This design was run with a modified .lib file in place of the original IHP SG13G2 PDK's. Gate delays, capacitances and power were changed (see the excerpt below), so these are not the results of the original IHP SG13G2. The PDK's .lef, .gds and wire RC files are unchanged.

===== src/rtl/wind_pkg.sv =====
// Wind codes and conditioner state encoding, shared between the wind conditioner
// and the downstream runway-light FSM.
package wind_pkg;

    localparam logic [1:0] CALM    = 2'b00;
    localparam logic [1:0] RTL     = 2'b01;
    localparam logic [1:0] LTR     = 2'b10;
    localparam logic [1:0] ILLEGAL = 2'b11;

    typedef enum logic [1:0] {
        STABLE   = 2'd0,
        SETTLING = 2'd1,
        FAULT    = 2'd2
    } wc_state_t;

endpackage


===== src/rtl/wind_conditioner_if.sv =====
// Switch-side input and conditioned wind outputs of the wind conditioner.
// The master drives the raw switches; the slave (the conditioner) drives the rest.
interface wind_conditioner_if;

    logic [1:0] sw_raw;
    logic [1:0] w;
    logic       w_change;
    logic       illegal;

    modport master (output sw_raw, input w, w_change, illegal);
    modport slave  (input sw_raw, output w, w_change, illegal);

endinterface


===== src/rtl/sync2.sv =====
// Two-flop synchronizer for asynchronous inputs.
// Both stages clear to zero on synchronous reset.
module sync2 #(
    parameter int unsigned WIDTH = 2
) (
    input  logic             clk,
    input  logic             reset,
    input  logic [WIDTH-1:0] d_i,
    output logic [WIDTH-1:0] q_o
);

    logic [WIDTH-1:0] s1_q;
    logic [WIDTH-1:0] s2_q;

    always_ff @(posedge clk) begin
        if (reset) begin
            s1_q <= '0;
            s2_q <= '0;
        end else begin
            s1_q <= d_i;
            s2_q <= s1_q;
        end
    end

    assign q_o = s2_q;

endmodule


===== src/rtl/wind_conditioner.sv =====
// Conditions the raw wind switches into a debounced, always-legal wind code,
// with a fault flag for a settled 2'b11 and a one-cycle change strobe.
module wind_conditioner
    import wind_pkg::*;
#(
    parameter int unsigned DEBOUNCE_CYCLES = 4,
    parameter int unsigned CNT_W           = $clog2(DEBOUNCE_CYCLES + 1)
) (
    input  logic               clk,
    input  logic               reset,
    wind_conditioner_if.slave  bus
);

    localparam logic [CNT_W-1:0] CNT_LAST = CNT_W'(DEBOUNCE_CYCLES - 1);
    localparam logic [CNT_W-1:0] CNT_ONE  = CNT_W'(1);

    logic [1:0]       s2;
    wc_state_t        state_q;
    logic [1:0]       cand_q;
    logic [CNT_W-1:0] cnt_q;
    logic [1:0]       w_q;
    logic             w_change_q;
    logic             illegal_q;

    sync2 #(.WIDTH(2)) u_sync (
        .clk   (clk),
        .reset (reset),
        .d_i   (bus.sw_raw),
        .q_o   (s2)
    );

    // A change of the synced sample always restarts the count, even on what would be the commit edge.
    always_ff @(posedge clk) begin
        if (reset) begin
            state_q    <= STABLE;
            cand_q     <= CALM;
            cnt_q      <= '0;
            w_q        <= CALM;
            w_change_q <= 1'b0;
            illegal_q  <= 1'b0;
        end else begin
            w_change_q <= 1'b0;
            case (state_q)
                STABLE: begin
                    if (s2 != w_q) begin
                        state_q <= SETTLING;
                        cand_q  <= s2;
                        cnt_q   <= CNT_ONE;
                    end
                end
                SETTLING: begin
                    if (s2 != cand_q) begin
                        cand_q <= s2;
                        cnt_q  <= CNT_ONE;
                    end else if (cnt_q < CNT_LAST) begin
                        cnt_q <= cnt_q + CNT_ONE;
                    end else if (cand_q == ILLEGAL) begin
                        state_q   <= FAULT;
                        illegal_q <= 1'b1;
                    end else if (cand_q == w_q) begin
                        state_q <= STABLE;
                    end else begin
                        w_q        <= cand_q;
                        w_change_q <= 1'b1;
                        state_q    <= STABLE;
                    end
                end
                FAULT: begin
                    // Leaving via SETTLING lets a return to the pre-fault code pass without a strobe.
                    if (s2 != ILLEGAL) begin
                        state_q   <= SETTLING;
                        cand_q    <= s2;
                        cnt_q     <= CNT_ONE;
                        illegal_q <= 1'b0;
                    end
                end
                default: begin
                    state_q <= STABLE;
                end
            endcase
        end
    end

    assign bus.w        = w_q;
    assign bus.w_change = w_change_q;
    assign bus.illegal  = illegal_q;

endmodule


===== src/flat_wrapper.sv =====
// flat-port wrapper written by rule: the top's interface ports become plain ports
module wind_conditioner_flat import wind_pkg::*;
#(
    parameter int unsigned DEBOUNCE_CYCLES = 4,
    parameter int unsigned CNT_W           = $clog2(DEBOUNCE_CYCLES + 1)
)
  (clk, reset, bus_sw_raw, bus_w, bus_w_change, bus_illegal);
  wind_conditioner_if bus_i ();
  input  logic clk;
  input  logic reset;
  input wire logic [$bits(bus_i.sw_raw)-1:0] bus_sw_raw;
  output wire logic [$bits(bus_i.w)-1:0] bus_w;
  output wire logic [$bits(bus_i.w_change)-1:0] bus_w_change;
  output wire logic [$bits(bus_i.illegal)-1:0] bus_illegal;
  assign bus_i.sw_raw = bus_sw_raw;
  assign bus_w = bus_i.w;
  assign bus_w_change = bus_i.w_change;
  assign bus_illegal = bus_i.illegal;
  wind_conditioner #(.DEBOUNCE_CYCLES(DEBOUNCE_CYCLES), .CNT_W(CNT_W)) u_core (.clk(clk), .reset(reset), .bus(bus_i));
endmodule

===== config.mk =====
export PLATFORM = ihp-sg13g2
export DESIGN_NAME = wind_conditioner_flat
export DESIGN_NICKNAME = d
export VERILOG_FILES = /design/src/rtl/wind_pkg.sv /design/src/rtl/wind_conditioner_if.sv /design/src/rtl/sync2.sv /design/src/rtl/wind_conditioner.sv /design/src/flat_wrapper.sv
export SDC_FILE = /design/constraint.sdc
export NUM_CORES = 1
export LEC_CHECK = 0
export BUFFER_PORTS_ARGS = -buffer_cell sg13g2_buf_2
export CORE_AREA = 18 18 81 84
export DETAILED_ROUTE_END_ITERATION = 6
export DIE_AREA = 0 0 99 102
export LIB_FILES = /design/modified/sg13g2_stdcell_typ_1p20V_25C.lib
export MAX_ROUTING_LAYER = Metal4
export PLACE_DENSITY = 0.56
export SKIP_CTS_REPAIR_TIMING = 1
export SLEW_MARGIN = 20
export SYNTH_ARGS = -nofsm -noshare
export SYNTH_HDL_FRONTEND = slang
export SYNTH_SLANG_ARGS = --single-unit

===== constraint.sdc =====
create_clock -name clk -period 0.8 [get_ports clk]
set_input_delay 0.04 -clock clk [delete_from_list [all_inputs] [get_ports clk]]
set_output_delay 0.04 -clock clk [all_outputs]
set_load 0.02 [all_outputs]

===== ihp-sg13g2_excerpts/config.mk =====
# Some lines of ihp-sg13g2/config.mk
# The design's config.mk overrides what is set with ?=.
export DONT_USE_CELLS += \
sg13g2_lgcp_1 \
sg13g2_sighold \
sg13g2_slgcp_1 \
sg13g2_dfrbp_2
export IO_PLACER_V ?= Metal2
export IO_PLACER_H ?= Metal3
export CORE_MARGIN ?= 17.5
export PLACE_DENSITY ?= 0.65
export MIN_ROUTING_LAYER    ?= Metal2
export MAX_ROUTING_LAYER    ?= Metal5

===== ihp-sg13g2_excerpts/tech.lef =====
# Some lines of ihp-sg13g2/lef/sg13g2_tech.lef
LAYER Metal1
  TYPE ROUTING ;
  DIRECTION HORIZONTAL ;
  PITCH 0.42 ;
  WIDTH 0.16 ;
END Metal1
LAYER Metal2
  TYPE ROUTING ;
  DIRECTION VERTICAL ;
  PITCH 0.48 ;
  WIDTH 0.20 ;
END Metal2
LAYER Metal3
  TYPE ROUTING ;
  DIRECTION HORIZONTAL ;
  PITCH 0.42 ;
  WIDTH 0.20 ;
END Metal3
LAYER Metal4
  TYPE ROUTING ;
  DIRECTION VERTICAL ;
  PITCH 0.48 ;
  WIDTH 0.20 ;
END Metal4
LAYER Metal5
  TYPE ROUTING ;
  DIRECTION HORIZONTAL ;
  PITCH 0.42 ;
  WIDTH 0.20 ;
END Metal5
# Some lines of ihp-sg13g2/lef/sg13g2_stdcell.lef
SITE CoreSite
  CLASS CORE ;
  SIZE 0.48 BY 3.78 ;
END CoreSite

===== ihp-sg13g2_excerpts/setRC.tcl =====
# Some lines of ihp-sg13g2/setRC.tcl
# kohm/um and pF/um, for estimates until the routed wires are extracted.
set_layer_rc -layer Metal2 -resistance 2.53519E-03 -capacitance 1.69121E-04
set_layer_rc -layer Metal3 -resistance 1.54329E-03 -capacitance 1.82832E-04
set_layer_rc -layer Metal4 -resistance 6.31424E-04 -capacitance 1.66454E-04
set_layer_rc -layer Metal5 -resistance 6.84051E-04 -capacitance 8.57431E-05
set_wire_rc -signal -resistance 2.07259E-03 -capacitance 1.73072E-04
set_wire_rc -clock -resistance 2.48603E-03 -capacitance 1.44812E-04

===== ihp-sg13g2_excerpts/modified/cells.lib =====
/* modified .lib: these are not the original PDK's values */
/* An excerpt, not the whole library; the values are the modified ones that the flow read. It holds,
   for a selection of cell families, the type with the most instances after synthesis (run 1). It
   also covers part of the worst setup path after synthesis (run 1). Some of that path's arcs have
   their delay table, with only the index points near the path's slews and loads. Where several
   tables fit an arc's edges, the slowest sets its delay; tables that set no delay on this path are
   left out. The other tables are samples, cut to their first index points. Everything else is left
   out. */
/* /design/modified/sg13g2_stdcell_typ_1p20V_25C.lib (modified) */
library (sg13g2_stdcell_typ_1p20V_25C) {
  delay_model : table_lookup;
  capacitive_load_unit (1,pf);
  leakage_power_unit : "1pW";
  time_unit : "1ns";
  voltage_unit : "1V";
  nom_voltage : 1.2;
  power_lut_template (POWER_7x7ds1) {
    variable_1 : input_transition_time;
    variable_2 : total_output_net_capacitance;
  }
  lu_table_template (TIMING_DELAY_7x7ds1) {
    variable_1 : input_net_transition;
    variable_2 : total_output_net_capacitance;
  }
  power_lut_template (passive_POWER_7x1ds1) {
    variable_1 : input_transition_time;
  }
  cell (sg13g2_a21oi_1) {
    area : 9.072;
    cell_leakage_power : 51.5147;
    pin (Y) {
      direction : "output";
      function : "!((A1*A2)+B1)";
      timing () {
        related_pin : "A1";
        timing_sense : negative_unate;
        timing_type : combinational;
        cell_rise (TIMING_DELAY_7x7ds1) {
          index_1 ("0.0186, 0.0966, 0.174");
          index_2 ("0.001, 0.0234, 0.039");
          values ( \
            "0.0333062, 0.126879, 0.190803", \
            "0.0515799, 0.149925, 0.214149", \
            "0.061583, 0.169301, 0.234343" \
          );
        }
      }
    }
    pin (A1) {
      direction : "input";
      capacitance : 0.00274267;
    }
    pin (A2) {
      direction : "input";
      capacitance : 0.00277504;
    }
    pin (B1) {
      direction : "input";
      capacitance : 0.00261924;
    }
  }
  cell (sg13g2_and2_1) {
    area : 9.072;
    cell_leakage_power : 118.345;
    pin (X) {
      direction : "output";
      function : "(A*B)";
      timing () {
        related_pin : "A";
        timing_sense : positive_unate;
        timing_type : combinational;
        cell_rise (TIMING_DELAY_7x7ds1) {
          index_1 ("0.0186, 0.0966, 0.174");
          index_2 ("0.001, 0.0234, 0.039");
          values ( \
            "0.0483972, 0.0986099, 0.130513", \
            "0.0718957, 0.122819, 0.154667", \
            "0.087316, 0.138842, 0.170855" \
          );
        }
      }
    }
    pin (A) {
      direction : "input";
      capacitance : 0.00300022;
    }
    pin (B) {
      direction : "input";
      capacitance : 0.00299262;
    }
  }
  cell (sg13g2_buf_1) {
    area : 7.2576;
    cell_leakage_power : 75.0156;
    pin (X) {
      direction : "output";
      function : "A";
      timing () {
        related_pin : "A";
        timing_sense : positive_unate;
        timing_type : combinational;
        cell_rise (TIMING_DELAY_7x7ds1) {
          index_1 ("0.0186, 0.0966");
          index_2 ("0.001, 0.0234");
          values ( \
            "0.057653, 0.133765", \
            "0.0962502, 0.173104" \
          );
        }
      }
    }
    pin (A) {
      direction : "input";
      capacitance : 0.00196915;
    }
  }
  cell (sg13g2_dfrbpq_1) {
    area : 48.9888;
    cell_leakage_power : 490.095;
    pin (Q) {
      direction : "output";
      function : "IQ";
      timing () {
        related_pin : "CLK";
        timing_sense : non_unate;
        timing_type : rising_edge;
        cell_rise (TIMING_DELAY_7x7ds1) {
          index_1 ("0.0186, 0.0966");
          index_2 ("0.001, 0.0234, 0.039");
          values ( \
            "0.103166, 0.146227, 0.174816", \
            "0.127963, 0.171403, 0.200068" \
          );
        }
      }
    }
    pin (CLK) {
      direction : "input";
      capacitance : 0.00301895;
      internal_power () {
        rise_power (passive_POWER_7x1ds1) {
          index_1 ("0.0186, 0.0966");
          values ( \
            "0.00839557, 0.00810198" \
          );
        }
      }
    }
    pin (D) {
      direction : "input";
      capacitance : 0.00154739;
    }
    pin (RESET_B) {
      direction : "input";
      capacitance : 0.00554446;
    }
    ff (IQ,IQN) {
      clear : "RESET_B'";
      clocked_on : "CLK";
      next_state : "D";
    }
  }
  cell (sg13g2_inv_1) {
    area : 5.4432;
    cell_leakage_power : 62.3732;
    pin (Y) {
      direction : "output";
      function : "!(A)";
      timing () {
        related_pin : "A";
        timing_sense : negative_unate;
        timing_type : combinational;
        cell_fall (TIMING_DELAY_7x7ds1) {
          index_1 ("0.0186, 0.0966");
          index_2 ("0.001, 0.0234");
          values ( \
            "0.0228664, 0.0829704", \
            "0.0456368, 0.135527" \
          );
        }
      }
      internal_power () {
        related_pin : "A";
        rise_power (POWER_7x7ds1) {
          index_1 ("0.0186, 0.0966, 0.174");
          index_2 ("0.001, 0.0234, 0.039");
          values ( \
            "0.00171576, 0.00220636, 0.00219961", \
            "0.00171525, 0.00193326, 0.00201989", \
            "0.00192258, 0.00187032, 0.00192265" \
          );
        }
      }
    }
    pin (A) {
      direction : "input";
      capacitance : 0.0025807;
    }
  }
  cell (sg13g2_mux2_1) {
    area : 18.144;
    cell_leakage_power : 120.706;
    pin (X) {
      direction : "output";
      function : "(!S*A0)+(S*A1)";
      timing () {
        related_pin : "S";
        timing_sense : negative_unate;
        timing_type : combinational;
        when : "(A0 * !A1)";
        cell_fall (TIMING_DELAY_7x7ds1) {
          index_1 ("0.0186, 0.0966");
          index_2 ("0.001, 0.0234");
          values ( \
            "0.0887085, 0.130998", \
            "0.110075, 0.152318" \
          );
        }
      }
    }
    pin (A0) {
      direction : "input";
      capacitance : 0.00250249;
    }
    pin (A1) {
      direction : "input";
      capacitance : 0.00259615;
    }
    pin (S) {
      direction : "input";
      capacitance : 0.00454528;
    }
  }
  cell (sg13g2_nand4_1) {
    area : 10.8864;
    cell_leakage_power : 40.2916;
    pin (Y) {
      direction : "output";
      function : "!(A*B*C*D)";
      timing () {
        related_pin : "A";
        timing_sense : negative_unate;
        timing_type : combinational;
        cell_rise (TIMING_DELAY_7x7ds1) {
          index_1 ("0.0186, 0.0966");
          index_2 ("0.001, 0.0234");
          values ( \
            "0.0256191, 0.0853073", \
            "0.0493738, 0.125958" \
          );
        }
      }
    }
    pin (A) {
      direction : "input";
      capacitance : 0.00292845;
    }
    pin (B) {
      direction : "input";
      capacitance : 0.00307055;
    }
    pin (C) {
      direction : "input";
      capacitance : 0.00308965;
    }
    pin (D) {
      direction : "input";
      capacitance : 0.00305933;
    }
  }
  cell (sg13g2_nor2b_1) {
    area : 9.072;
    cell_leakage_power : 106.812;
    pin (Y) {
      direction : "output";
      function : "!(A+!B_N)";
      timing () {
        related_pin : "B_N";
        timing_sense : positive_unate;
        timing_type : combinational;
        cell_rise (TIMING_DELAY_7x7ds1) {
          index_1 ("0.0186, 0.0966");
          index_2 ("0.001, 0.0234, 0.039");
          values ( \
            "0.0438533, 0.123951, 0.178726", \
            "0.0643117, 0.144561, 0.199504" \
          );
        }
      }
      internal_power () {
        related_pin : "B_N";
        rise_power (POWER_7x7ds1) {
          index_1 ("0.0186, 0.0966, 0.174");
          index_2 ("0.001, 0.0234");
          values ( \
            "0.00550096, 0.00571183", \
            "0.00537535, 0.00564527", \
            "0.0053333, 0.00558122" \
          );
        }
      }
    }
    pin (A) {
      direction : "input";
      capacitance : 0.00295271;
    }
    pin (B_N) {
      direction : "input";
      capacitance : 0.00228859;
    }
  }
  cell (sg13g2_nor4_1) {
    area : 10.8864;
    pin (Y) {
      direction : "output";
      function : "!(A+B+C+D)";
      timing () {
        related_pin : "A";
        timing_sense : negative_unate;
        timing_type : combinational;
        cell_rise (TIMING_DELAY_7x7ds1) {
          index_1 ("0.0186, 0.0966, 0.174");
          index_2 ("0.001, 0.0234");
          values ( \
            "0.0706807, 0.233387", \
            "0.0861082, 0.249291", \
            "0.0963873, 0.261069" \
          );
        }
      }
    }
    pin (A) {
      direction : "input";
      capacitance : 0.00301662;
    }
    pin (B) {
      direction : "input";
      capacitance : 0.00303303;
    }
    pin (C) {
      direction : "input";
      capacitance : 0.00300205;
    }
    pin (D) {
      direction : "input";
      capacitance : 0.00286092;
    }
  }
  cell (sg13g2_o21ai_1) {
    area : 9.072;
    cell_leakage_power : 81.0496;
    pin (Y) {
      direction : "output";
      function : "!((A1+A2)*B1)";
      timing () {
        related_pin : "A1";
        timing_sense : negative_unate;
        timing_type : combinational;
        cell_rise (TIMING_DELAY_7x7ds1) {
          index_1 ("0.0186, 0.0966, 0.174");
          index_2 ("0.001, 0.0234");
          values ( \
            "0.043447, 0.145358", \
            "0.0619764, 0.166421", \
            "0.0740246, 0.184447" \
          );
        }
      }
    }
    pin (A1) {
      direction : "input";
      capacitance : 0.003911;
    }
    pin (A2) {
      direction : "input";
      capacitance : 0.0038751;
    }
    pin (B1) {
      direction : "input";
      capacitance : 0.00372317;
    }
  }
  cell (sg13g2_or3_1) {
    area : 12.7008;
    cell_leakage_power : 69.4961;
    pin (X) {
      direction : "output";
      function : "(A+B+C)";
      timing () {
        related_pin : "A";
        timing_sense : positive_unate;
        timing_type : combinational;
        cell_rise (TIMING_DELAY_7x7ds1) {
          index_1 ("0.0186, 0.0966");
          index_2 ("0.001, 0.0234");
          values ( \
            "0.0426072, 0.08725", \
            "0.0695917, 0.114495" \
          );
        }
      }
    }
    pin (A) {
      direction : "input";
      capacitance : 0.00298336;
    }
    pin (B) {
      direction : "input";
      capacitance : 0.00290677;
    }
    pin (C) {
      direction : "input";
      capacitance : 0.00276354;
    }
  }
  cell (sg13g2_tiehi) {
    area : 7.2576;
    cell_leakage_power : 38.3236;
    pin (L_HI) {
      direction : "output";
      function : "1";
    }
  }
  cell (sg13g2_xnor2_1) {
    area : 14.5152;
    cell_leakage_power : 163.604;
    pin (Y) {
      direction : "output";
      function : "!(A^B)";
      timing () {
        related_pin : "A";
        timing_sense : non_unate;
        timing_type : combinational;
        cell_rise (TIMING_DELAY_7x7ds1) {
          index_1 ("0.0186, 0.0966, 0.174");
          index_2 ("0.001, 0.0234");
          values ( \
            "0.0348135, 0.119306", \
            "0.0524402, 0.139893", \
            "0.0633902, 0.157675" \
          );
        }
      }
    }
    pin (A) {
      direction : "input";
      capacitance : 0.00511583;
    }
    pin (B) {
      direction : "input";
      capacitance : 0.00463036;
    }
  }
}

The following results are with the modified .lib, not the original.
Word level (Yosys, flattened, before mapping)
Index checks and enable logic that the tools add are counted.
- flip-flop bits (word level): 15
- input bits: 4
- output and inout bits: 4
- add/sub/neg operators: 1
- $lt $le $gt $ge: 1
- equal/unequal tests: 14
- multiplexer cells: 21
- bitwise operators: 5
- reduce and logical (&&, ||, !) cells: 9
- operator list (operator ; number):
    $mux W2 ; 8
    $mux W3 ; 4
    $pmux W2 S3 ; 2
    $reduce_and A4 Y1 ; 3
    $reduce_and A5 Y1 ; 2
    $pmux W3 S3 ; 1
    $ne A2 B1 Y1 const B ; 4
    $ne A2 B2 Y1 const B ; 3
    $mux W1 ; 5
    $not A1 Y1 ; 5
    $reduce_or A5 Y1 ; 1
    $eq A2 B2 Y1 const B ; 2
    $ne A2 B2 Y1 ; 2
    $add A3 B1 Y3 const B ; 1
    $lt A3 B2 Y1 const B ; 1
    $ne A3 B1 Y1 const B ; 1
    $reduce_bool A3 Y1 ; 1
    $eq A2 B1 Y1 const B ; 1
    $eq A2 B2 Y1 ; 1
    $logic_not A2 Y1 ; 1
    $pmux W1 S2 ; 1
    $reduce_bool A2 Y1 ; 1

Depth between registers and ports, before layout
Gate-level depths: netlist (run 1).
- word-level depth: 5
- depth in mapped cells: 5

Cells and area by module
From an unflattened synthesis (run 1), not the netlist that was laid out.
- cell total of the unflattened synthesis: 83
- area total of the unflattened synthesis: 1353.5 sq um
- modules (own cells, without submodules) (module ; instances ; cells each ; area an instance (sq um) ; sequential area each (sq um)):
    wind_conditioner ; 1 ; 74 ; 1114.0 ; 538.9
    sync2 ; 1 ; 9 ; 239.5 ; 196.0

Worst setup path after synthesis (run 1)
Ideal clock, no wire load.
- kind: reg-to-reg
- from: register u_core.w_q[1] (netlist: u_core.bus.w[1])
- to: register u_core.cand_q[0]
- library setup time: 78 ps
- arrival time: 583 ps
- setup slack: 139 ps
- stages on the path, launching flop included: 6
- path buffers: 0
- cells stage by stage: dfrbpq_1 > inv_1 > nor4_1 > or3_1 > nor2b_1 > mux2_1
- word-level cells in the longest chain between the ends: 3
- ends and longest elaborated chain (what ; line ; source):
    from (decl) ; wind_conditioner.sv:21 ; logic [1:0] w_q;
    from (signal assigned) ; wind_conditioner.sv:63 ; w_q <= cand_q;
    $ne A2 B2 Y1 ; wind_conditioner.sv:45 ; if (s2 != w_q) begin
    $ne A2 B1 Y1 (no source line) ; n/a ;
    $reduce_and A4 Y1 (no source line) ; n/a ;
    to (signal assigned) ; wind_conditioner.sv:36 ; cand_q <= CALM;
    to (signal assigned) ; wind_conditioner.sv:47 ; cand_q <= s2;
    to (signal assigned) ; wind_conditioner.sv:53 ; cand_q <= s2;
    to (decl) ; wind_conditioner.sv:19 ; logic [1:0] cand_q;
No other way between the ends.
A chain may end at the register's enable or synchronous reset.

Cells and area after synthesis (run 1), for the excerpt's cell types
- instances and area (library cell ; number ; area of all instances (sq um)):
    dfrbpq_1 ; 15 ; 734.8
    nor2b_1 ; 10 ; 90.7
    inv_1 ; 7 ; 38.1
    a21oi_1 ; 4 ; 36.3
    o21ai_1 ; 4 ; 36.3
    mux2_1 ; 2 ; 36.3
    xnor2_1 ; 2 ; 29.0
    nand4_1 ; 2 ; 21.8
    nor4_1 ; 2 ; 21.8
    buf_1 ; 2 ; 14.5
    or3_1 ; 1 ; 12.7
    and2_1 ; 1 ; 9.1
    tiehi ; 1 ; 7.3
    other types (11) ; 25 ; 243.1
    total ; 78 ; 1331.7

Worst setup path after synthesis (run 1), arc by arc
Ideal clock, no wire load.
- kind: reg-to-reg
- launch clock arrival: 0.0000 ns
- arc by arc (library cell ; timing arc ; edges ; input slew (ns) ; load (pF) ; arc delay (ns) ; output arrival (ns)):
    dfrbpq_1 ; CLK -> Q ; rise -> rise ; 0.0000 ; 0.0315 ; 0.1551 ; 0.1551
    inv_1 ; A -> Y ; rise -> fall ; 0.0895 ; 0.0092 ; 0.0754 ; 0.2305
    nor4_1 ; A -> Y ; fall -> rise ; 0.0542 ; 0.0030 ; 0.0922 ; 0.3227
    or3_1 ; A -> X ; rise -> rise ; 0.0702 ; 0.0115 ; 0.0814 ; 0.4042
    nor2b_1 ; B_N -> Y ; rise -> rise ; 0.0387 ; 0.0092 ; 0.0784 ; 0.4825
    mux2_1 ; S -> X ; rise -> fall ; 0.0576 ; 0.0016 ; 0.1005 ; 0.5830
- arrival time: 0.5830 ns
- required time: 0.7223 ns
- setup slack: 0.1393 ns

The following results are with the modified .lib, not the original.
==> results.md, run 1 <==
* Ant diodes at 0
* Setup TNS at 0 ns
* Vias per cell at 5.37
* Startpoint Class: input port
* Post-DP Area at 1500 sq um
* Metal4 wire len at 82 microns
* Main combinational cell family by area after synthesis: simple AND/OR/NAND/NOR gates
* Die ar. at 10100 sq um
* Most frequent cells in the layout: 15 x tiehi, 13 x dfrbpq_1, 12 x buf_2, 10 x nor2b_1, 8 x nor2_1
* Synthesized instance count at 78
* Die height at 102 microns
* Total GRT Usage at 4.88%
* Metal2 WL at 1140 microns
* Vias in the first global route at 613
* Status: completed
* Setup CP Type: in -> reg
* Highest metal used: Metal4
* Max frequency at 1390 MHz
* DRC at 0
* PD cells at 775 nW/um^2
* #FFs+latches synth at 15
* Xor-xnor portion of the synthesized cell area at 3.27%
* Core area at 4010 sq um
* Die Wd at 99 microns
* Hold Vio Cnt, Final at 0
* Final WS setup at 0.0829 ns
* DRT Pass-1 Iters at 4
* Slew Viols, Final at 0
* Post-synth top area share at 55.2%
* Initial antenna violation count at 0
* Largest net degree at the start of global routing at 8
* Clock buffer depth at 2
* Synth unique cells at 24
* Grt total ovfl at 0
* Most common cell after layout, fill and taps aside: tiehi
* Synthesized area per cell at 17.1 sq um
* Area Growth Syn to Fin at 20.8%
* DP Wirelength at 1670 microns
* Metal3 routed WL at 908 microns
* Largest area contributor in the netlist: dfrbpq_1
* CTS buffer count at 5
* Root buffer cell: buf_2
* Worst-skew pair later-pin latency at 0.22 ns
* Fin crit period at 0.717 ns
* Row cnt at 17
* Total number of vias at 580
* CP arrival at 0.86 ns
* H-tree depth at 2
* Final wirelength at 2130 microns
* ANT nets after route at 0
* Clk_skew at 0.00507 ns
* Max-fanout violation count at 0
* First-pass GRT wire length at 3610 microns
* Worst slack, placed at 0.0635 ns
* Clk sink count at 15
* Tightest Pin Transition at 0.167 ns
* Post-Syn Area at 1330 sq um
* RSZ-0062 raised after global routing: false
* WP data required at 0.95 ns
* Final instance area at 1610 sq um
* TAP cells at 0
* Compound-Gate Fraction of Synth Area at 10.4%
* Multiplexer share of the synthesized area at 2.72%
* Final Util at 40.1%
* Final #Nets at 113
* PortBufs at 7
* Lkg Pwr at 103 nW
* WHS at 0.169 ns
* CP endpoint kind: flop
* Synthesis Warnings at 1
* Share of cells above drive strength 1 at 15.7%
* Top cells by area, synth: dfrbpq_1 55%, nor2b_1 6.8%, nor2_1 4.4%
* CTS tree: built
* Setup Viol. Count Final at 0
* Relative slew slack at 93.3%
* Simple-Gate Fraction of Synth Area at 24.0%
* Max capacitance violation total at 0
* IO Pins at 8
* Initial core utilization at 33.2%
* Clock-pin slew on the worst setup and hold paths at 0.05 ns
* Hold/Removal Path Class: reg -> reg
* Sequential share of the synthesized area at 55.2%
* Peak VDD IR at 4800 uV
* Placer Congestion at 0.569
* Drt initial violations at 40
* Worst Path Max Fanout at 7
* Per-cell routed wire length at 19.7 microns
* Fin crit share at 89.6%
[flip-flops by register name, indices dropped and copies added (netlist names)]
register             cells
u_core.bus.w             2
u_core.cand_q            2
u_core.bus.illegal       1
u_core.bus.w_change      1
u_core.u_sync.s1_q       2
u_core.state_q           2
u_core.cnt_q             3
u_core.u_sync.q_o        2
[power by group]
part	switching (W)	total, W	internal [W]
sequential	0.0000123	0.000801	0.000789
combinational	0.0000519	0.000105	0.0000531
clock	0.000174	0.000342	0.000168
[cell usage after synthesis (all sizes together)]
library cell,instances
nand4,2
buf,2
nor4,2
or3,1
xnor2,2
nor2b,10
a22oi,1
a221oi,2
and2,1
o21ai,4
mux2,2
nand2,3
dfrbpq,15
a21o,2
nor2,8
tiehi,1
a21oi,4
nor3,5
nand2b,2
xor2,1
nand3,1
inv,7
[area by class of cell]
class                           count  area (sq um)
Clock buffer                        6          59.9
Fill cell                         265          2400
Inverter                            7          38.1
Multi-Input combinational cell     53           537
Sequential cell                    15           738
Tie cell                           15           109
Timing Repair Buffer               12           127
[critical path: stages]
cell           delay (ns)
dlygate4sd3_1        0.40
buf_2                0.13
buf_1                0.19
nor2_1               0.04
mux2_1               0.07
[routing by layer]
layer,vias up,GRT usage [%]
Metal4,0,0.141
Metal1,318,-
Metal2,250,8.89
Metal5,-,-
Metal3,12,5.46
[through the flow]
stage | std cells | power (W)
final | 108 | 0.00125
after global routing | 108 | 0.00131
after CTS | 105 | 0.00125
after detailed placement | 99 | 0.000909
after global placement | 99 | 0.000908
after floorplan | 92 | 0.000887
[worst paths after layout]
kind                                     from                              end  slack, ns  cells after the start
min reg2reg  u_core.u_sync.s1_q[1]$_SDFF_PP0_  u_core.u_sync.q_o[1]$_SDFF_PP0_       0.17                      1
max                                     reset    u_core.cand_q[1]$_SDFFE_PP0P_       0.08                      5
min          u_core.u_sync.s1_q[1]$_SDFF_PP0_  u_core.u_sync.q_o[1]$_SDFF_PP0_       0.17                      1
max reg2reg   u_core.u_sync.q_o[1]$_SDFF_PP0_  u_core.bus.illegal$_SDFFE_PP0P_       0.09                      5
[kinds of logic after synthesis]
kind of cell           count (synthesis)
AND/OR/NAND/NOR                       35
flip-flops                            15
AO/OA/AOI/OAI                         13
buffers and inverters                  9
XOR/XNOR                               3
multiplexers                           2
other                                  1
Power figures use the tool's default switching activity.
==> run 2: changes to the inputs <==
--- a/config.mk
+++ b/config.mk
@@ -5,13 +5,14 @@
 export SDC_FILE = /design/constraint.sdc
 export NUM_CORES = 1
 export LEC_CHECK = 0
+export ABC_AREA = 1
 export BUFFER_PORTS_ARGS = -buffer_cell sg13g2_buf_2
 export CORE_AREA = 18 18 81 84
 export DETAILED_ROUTE_END_ITERATION = 6
 export DIE_AREA = 0 0 99 102
 export LIB_FILES = /design/modified/sg13g2_stdcell_typ_1p20V_25C.lib
 export MAX_ROUTING_LAYER = Metal4
-export PLACE_DENSITY = 0.56
+export PLACE_DENSITY = 0.58
 export SKIP_CTS_REPAIR_TIMING = 1
 export SLEW_MARGIN = 20
 export SYNTH_ARGS = -nofsm -noshare
The following results are with the modified .lib, not the original.
==> results.md, run 2 <==
* Status: completed (unchanged)
* Synthesis Warnings at 1 (unchanged)
* Hold/Removal Path Class: reg -> reg (unchanged)
* DRT Pass-1 Iters at 5 (was 4)
* Placer Congestion at 0.559 (was 0.569)
* Max-fanout violation count at 0 (unchanged)
* Area Growth Syn to Fin at 20.6% (was 20.8%)
* Largest area contributor in the netlist: dfrbpq_1 (unchanged)
* Worst Path Max Fanout at 8 (was 7)
* Max frequency at 1360 MHz (was 1390 MHz)
* Lkg Pwr at 104 nW (was 103 nW)
* Initial core utilization at 34.9% (was 33.2%)
* Total number of vias at 619 (was 580)
* Post-Syn Area at 1400 sq um (was 1330 sq um)
* Die ar. at 10100 sq um (unchanged)
* Peak VDD IR at 2890 uV (was 4800 uV)
* Root buffer cell: buf_2 (unchanged)
* Core area at 4010 sq um (unchanged)
* Die height at 102 microns (unchanged)
* Setup TNS at 0 ns (unchanged)
* Die Wd at 99 microns (unchanged)
* Ant diodes at 0 (unchanged)
* Row cnt at 17 (unchanged)
* Non-Filler Instances at 122 (was 108)
* Relative slew slack at 94.6% (was 93.3%)
* IO Pins at 8 (unchanged)
* RSZ-0062 raised after global routing: false (unchanged)
* ANT nets after route at 0 (unchanged)
* Synthesized area per cell at 15.5 sq um (was 17.1 sq um)
* Tightest Pin Transition at 0.135 ns (was 0.167 ns)
* Total GRT Usage at 4.72% (was 4.88%)
* Initial antenna violation count at 0 (unchanged)
* Worst-skew pair later-pin latency at 0.21 ns (was 0.22 ns)
* Multiplexer share of the synthesized area at 0% (was 2.72%)
* Clock buffer depth at 2 (unchanged)
* Clk sink count at 15 (unchanged)
* Final wirelength at 2060 microns (was 2130 microns)
* Synth unique cells at 21 (was 24)
* WP data required at 0.93 ns (was 0.95 ns)
* Top FF cell, synth: dfrbpq_1 (unchanged)
* Hold Path Depth at 1 (unchanged)
* Most common cell after layout, fill and taps aside: nor2_1 (was tiehi)
* Final #Nets at 127 (was 113)
* Drt initial violations at 27 (was 40)
* Slew Viols, Final at 0 (unchanged)
* Per-cell routed wire length at 16.9 microns (was 19.7 microns)
* Synthesized instance count at 90 (was 78)
* Share of cells above drive strength 1 at 21.3% (was 15.7%)
* Most flop-heavy register: u_core.cnt_q (unchanged)
* Top cells by area, synth: dfrbpq_1 53%, nor2_1 9.3%, nor3_1 9.1% (was dfrbpq_1 55%, nor2b_1 6.8%, nor2_1 4.4%)
* Top-count cell post-synth: nor2_1 (was dfrbpq_1)
* Largest net degree at the start of global routing at 9 (was 8)
* Startpoint Class: input port (unchanged)
* Sequential share of the synthesized area at 52.5% (was 55.2%)
* Reg2reg path depth at 6 (was 5)
* DP Wirelength at 1610 microns (was 1670 microns)
* Xor-xnor portion of the synthesized cell area at 2.08% (was 3.27%)
* Fin crit period at 0.734 ns (was 0.717 ns)
* Grt total ovfl at 0 (unchanged)
* DRC at 0 (unchanged)
* DP Cell Count at 113 (was 99)
* CP endpoint kind: flop (unchanged)
* Main combinational cell family by area after synthesis: simple AND/OR/NAND/NOR gates (unchanged)
* First-pass GRT wire length at 3590 microns (was 3610 microns)
* PD cells at 778 nW/um^2 (was 775 nW/um^2)
* Fin crit share at 91.7% (was 89.6%)
* Post-synth top area share at 52.5% (was 55.2%)
* Vias per cell at 5.07 (was 5.37)
* Simple-Gate Fraction of Synth Area at 33.3% (was 24.0%)
* Most frequent cells in the layout: 18 x nor2_1, 15 x dfrbpq_1, 15 x tiehi, 14 x nor3_1, 12 x buf_2 (was 15 x tiehi, 13 x dfrbpq_1, 12 x buf_2, 10 x nor2b_1, 8 x nor2_1)
* Max capacitance violation total at 0 (unchanged)
* PortBufs at 7 (unchanged)
* #FFs+latches synth at 15 (unchanged)
* Number of flip-flops in the largest register at 3 (unchanged)
* Vias in the first global route at 595 (was 613)
* CTS buffer count at 5 (unchanged)
* Setup Viol. Count Final at 0 (unchanged)
* Compound-Gate Fraction of Synth Area at 5.70% (was 10.4%)
* CP arrival at 0.86 ns (about the same)
* Commonest cells in the netlist: 18 x nor2_1, 15 x dfrbpq_1, 14 x nor3_1 (was 15 x dfrbpq_1, 10 x nor2b_1, 8 x nor2_1)
* Setup CP Type: in -> reg (unchanged)
* H-tree depth at 2 (unchanged)
* Clock-pin slew on the worst setup and hold paths at 0.05 ns (about the same)
* CTS tree: built (unchanged)
* TAP cells at 0 (unchanged)
* Hold Vio Cnt, Final at 0 (unchanged)
* Clk_skew at 0.0116 ns (was 0.00507 ns)
run 2: cell families after synthesis:
family	Yosys count
flip-flops	15
XOR/XNOR	2
AND/OR/NAND/NOR	51
AO/OA/AOI/OAI	8
other	1
buffers and inverters	13
run 2: power by group:
part / internal, W / total (W) / switching, W
logic: 0.0000700 / 0.000158 / 0.0000880
registers: 0.000797 / 0.000819 / 0.0000219
clock network: 0.000168 / 0.000336 / 0.000168
total: 0.00104 / 0.00131 / 0.000278
run 2: path summary, 6_finish.rpt:
check,from,end,slack (ns)
max,reset,u_core.cnt_q[1]$_SDFFE_PP0P_,0.07
min reg2reg,u_core.u_sync.s1_q[1]$_SDFF_PP0_,u_core.u_sync.q_o[1]$_SDFF_PP0_,0.17
min,u_core.u_sync.s1_q[1]$_SDFF_PP0_,u_core.u_sync.q_o[1]$_SDFF_PP0_,0.17
max reg2reg,u_core.cand_q[0]$_SDFFE_PP0P_,u_core.cand_q[1]$_SDFFE_PP0P_,0.17
run 2: worst max-delay path, stage by stage:
cell and delay, ns:
dlygate4sd3_1 0.41, buf_2 0.14, buf_1 0.12, inv_1 0.06
nand2_1 0.06, nor2_1 0.03
run 2: layout make-up:
| cell class | count | area [sq um] |
|---|---|---|
| Multi-Input combinational cell | 61 | 575 |
| Sequential cell | 15 | 735 |
| Inverter | 12 | 74.4 |
| Tie cell | 15 | 109 |
| Clock buffer | 6 | 59.9 |
| Fill cell | 248 | 2320 |
| Timing Repair Buffer | 13 | 134 |
run 2: layer usage:
metal,track usage (%),wire [microns],vias up
Metal5,-,0,-
Metal4,0,77,0
Metal3,5.39,887,13
Metal2,8.60,1090,258
Metal1,-,-,348
run 2: through the flow:
stage	setup slack, ns	hold WS (ns)	power [W]	util, %	cell area [sq um]
5_1_grt	0.0527	0.176	0.00139	42.1	1690
4_1_cts	0.172	-0.0585	0.00132	40.9	1640
3_5_place_dp	0.181	0.159	0.000981	39.4	1580
6_report	0.0661	0.168	0.00131	42.1	1690
2_1_floorplan	0.221	0.0765	0.000947	-	1500
3_3_place_gp	0.172	0.158	0.000978	39.4	1580
==> run 3: changes to the inputs <==
--- a/config.mk
+++ b/config.mk
@@ -6,7 +6,7 @@
 export NUM_CORES = 1
 export LEC_CHECK = 0
 export ABC_AREA = 1
-export BUFFER_PORTS_ARGS = -buffer_cell sg13g2_buf_2
+export BUFFER_PORTS_ARGS = -buffer_cell sg13g2_buf_4
 export CORE_AREA = 18 18 81 84
 export DETAILED_ROUTE_END_ITERATION = 6
 export DIE_AREA = 0 0 99 102
The following results are with the modified .lib, not the original.
==> results.md, run 3 (synthesis results as in run 2) <==
* Root buffer cell: buf_2 (unchanged)
* Vias in the first global route at 614 (was 595)
* Hold/Removal Path Class: reg -> reg (unchanged)
* Final #Nets at 126 (was 127)
* Clock network power share at 26.2% (was 25.6%)
* PortBufs at 7 (unchanged)
* Tightest Pin Transition at 0.160 ns (was 0.135 ns)
* WP buf/inv at 4 (unchanged)
* Largest net degree at the start of global routing at 9 (unchanged)
* Combinational share of power at 12.3% (was 12.0%)
* Delay-heaviest family, CP: buffers and inverters (unchanged)
* Sequential power share at 61.6% (was 62.4%)
* Status: completed (unchanged)
* Setup TNS at 0 ns (unchanged)
* Internal Power at 0.00104 W (about the same)
* Hold Path Depth at 1 (unchanged)
* Area Growth Syn to Fin at 22.8% (was 20.6%)
* Peak VDD IR at 6650 uV (was 2890 uV)
* CP max-delay cell: dlygate4sd3_1 (unchanged)
* Hold Crit Start: u_core.u_sync.s1_q[1]$_SDFF_PP0_ (unchanged)
* RSZ-0062 raised after global routing: false (unchanged)
* Reg-to-Reg Start: u_core.cand_q[0]$_SDFFE_PP0P_ (unchanged)
* Startpoint Class: input port (unchanged)
* CP endpoint kind: flop (unchanged)
* Drt initial violations at 36 (was 27)
* H-tree depth at 2 (unchanged)
* ANT nets after route at 0 (unchanged)
* Placer Congestion at 0.556 (was 0.559)
* Slew Viols, Final at 0 (unchanged)
* Worst-skew pair later-pin latency at 0.22 ns (was 0.21 ns)
* Relative slew slack at 93.6% (was 94.6%)
* CP Launch Point: reset (unchanged)
* Die Wd at 99 microns (unchanged)
* Final wirelength at 2010 microns (was 2060 microns)
* Die ar. at 10100 sq um (unchanged)
* Fin crit share at 89.6% (was 91.7%)
* Grt total ovfl at 0 (unchanged)
* Max capacitance violation total at 0 (unchanged)
* Most frequent cells in the layout: 18 x nor2_1, 15 x dfrbpq_1, 15 x tiehi, 14 x nor3_1, 9 x inv_1 (was 18 x nor2_1, 15 x dfrbpq_1, 15 x tiehi, 14 x nor3_1, 12 x buf_2)
* Capturing point of the worst reg2reg path: u_core.cand_q[1]$_SDFFE_PP0P_ (unchanged)
* WP data required at 0.93 ns (about the same)
* Reg2reg path depth at 6 (unchanged)
* DRC at 0 (unchanged)
* WHS at 0.169 ns (was 0.168 ns)
* CTS tree: built (unchanged)
* Net switching power figure at 0.000288 W (was 0.000278 W)
* CTS buffer count at 5 (unchanged)
* FF-to-FF setup slack at 0.16 ns (was 0.17 ns)
* Total number of vias at 585 (was 619)
* CP arrival at 0.85 ns (was 0.86 ns)
* Clk_skew at 0.0233 ns (was 0.0116 ns)
* TAP cells at 0 (unchanged)
* DP Wirelength at 1550 microns (was 1610 microns)
* Vias per cell at 4.83 (was 5.07)
* Core area at 4010 sq um (unchanged)
* PD cells at 771 nW/um^2 (was 778 nW/um^2)
* Ant diodes at 0 (unchanged)
* Clock buffer depth at 2 (unchanged)
* Crit-path cells: dlygate4sd3_1 -> buf_4 -> buf_1 -> inv_1 -> nand2_1 -> nor2_1 (was dlygate4sd3_1 -> buf_2 -> buf_1 -> inv_1 -> nand2_1 -> nor2_1)
* Clk sink count at 15 (unchanged)
* Initial antenna violation count at 0 (unchanged)
* Row cnt at 17 (unchanged)
* Worst Path Max Fanout at 8 (unchanged)
* Die height at 102 microns (unchanged)
* Initial core utilization at 34.9% (unchanged)
* Lkg Pwr at 102 nW (was 104 nW)
* Max frequency at 1400 MHz (was 1360 MHz)
* DRT Pass-1 Iters at 3 (was 5)
* Max-fanout violation count at 0 (unchanged)
* Hold endpoint: u_core.u_sync.q_o[1]$_SDFF_PP0_ (unchanged)
* Per-cell routed wire length at 16.6 microns (was 16.9 microns)
* Setup CP Type: in -> reg (unchanged)
* Share of cells above drive strength 1 at 21.5% (was 21.3%)
* Sw Share at 21.8% (was 21.1%)
* Most flop-heavy register: u_core.cnt_q (unchanged)
* First-pass GRT wire length at 3490 microns (was 3590 microns)
* Pwr Total at 0.00133 W (was 0.00131 W)
* IO Pins at 8 (unchanged)
* Fill count at 255 (was 248)
* Most common cell after layout, fill and taps aside: nor2_1 (unchanged)
* Max incr delay on CP at 0.42 ns (was 0.41 ns)
* Total GRT Usage at 4.56% (was 4.72%)
* Number of flip-flops in the largest register at 3 (unchanged)
* Setup Viol. Count Final at 0 (unchanged)
* Hold Vio Cnt, Final at 0 (unchanged)
* Clock-pin slew on the worst setup and hold paths at 0.05 ns (about the same)
* Fin crit period at 0.716 ns (was 0.734 ns)
[run 3: cell count changes in the layout (fill, tap and decap cells not counted)]
cell   delta
buf_1     -1
buf_2     -7
buf_4     +7
[run 3: worst reg2reg max path, stage by stage, from the launching register on]
cell and delay [ns]:
dfrbpq_1 0.16, xor2_1 0.10, nor2_1 0.04, o21ai_1 0.11
nand2_2 0.08, nor2_1 0.04, nor3_1 0.02
[run 3: through the flow]
step	cell area, sq um	setup WS, ns	util, %	std cells
2_1_floorplan	1500	0.221	-	104
3_3_place_gp	1610	0.205	40.1	112
3_5_place_dp	1610	0.193	40.1	112
4_1_cts	1670	0.167	41.6	118
5_1_grt	1720	0.0428	42.9	121
6_report	1720	0.0836	42.9	121
[run 3: power by group through the flow]
stage               clock network [W]  logic [W]  registers (W)
floorplan                           0   0.000122       0.000825
global placement                    0   0.000150       0.000830
detailed placement                  0   0.000152       0.000830
CTS                          0.000356   0.000153       0.000815
global route                 0.000400   0.000184       0.000817
finish                       0.000347   0.000162       0.000816
[run 3: final cells by class]
type / count / area, sq um / area share [%]
Sequential cell: 15 / 735 / 42.8
Inverter: 12 / 74.4 / 4.33
Timing Repair Buffer: 12 / 165 / 9.61
Clock buffer: 6 / 59.9 / 3.48
Multi-Input combinational cell: 61 / 575 / 33.5
Tie cell: 15 / 109 / 6.34
[run 3: worst max path at each step]
stage	end	slack [ns]	depth (start not counted)
floorplan	u_core.cnt_q[0]$_SDFFE_PP0P_	0.22	8
global placement	u_core.cnt_q[0]$_SDFFE_PP0P_	0.20	9
detailed placement	u_core.cnt_q[0]$_SDFFE_PP0P_	0.19	8
CTS	u_core.cnt_q[0]$_SDFFE_PP0P_	0.17	8
global route	u_core.cnt_q[1]$_SDFFE_PP0P_	0.04	6
finish	u_core.cnt_q[1]$_SDFFE_PP0P_	0.08	6
[run 3: routing by layer]
| layer | up-vias | wire (microns) | GRT usage (%) |
|---|---|---|---|
| Metal1 | 346 | - | - |
| Metal5 | - | 0 | - |
| Metal4 | 0 | 34 | 0 |
| Metal2 | 233 | 1130 | 8.09 |
| Metal3 | 6 | 847 | 5.39 |
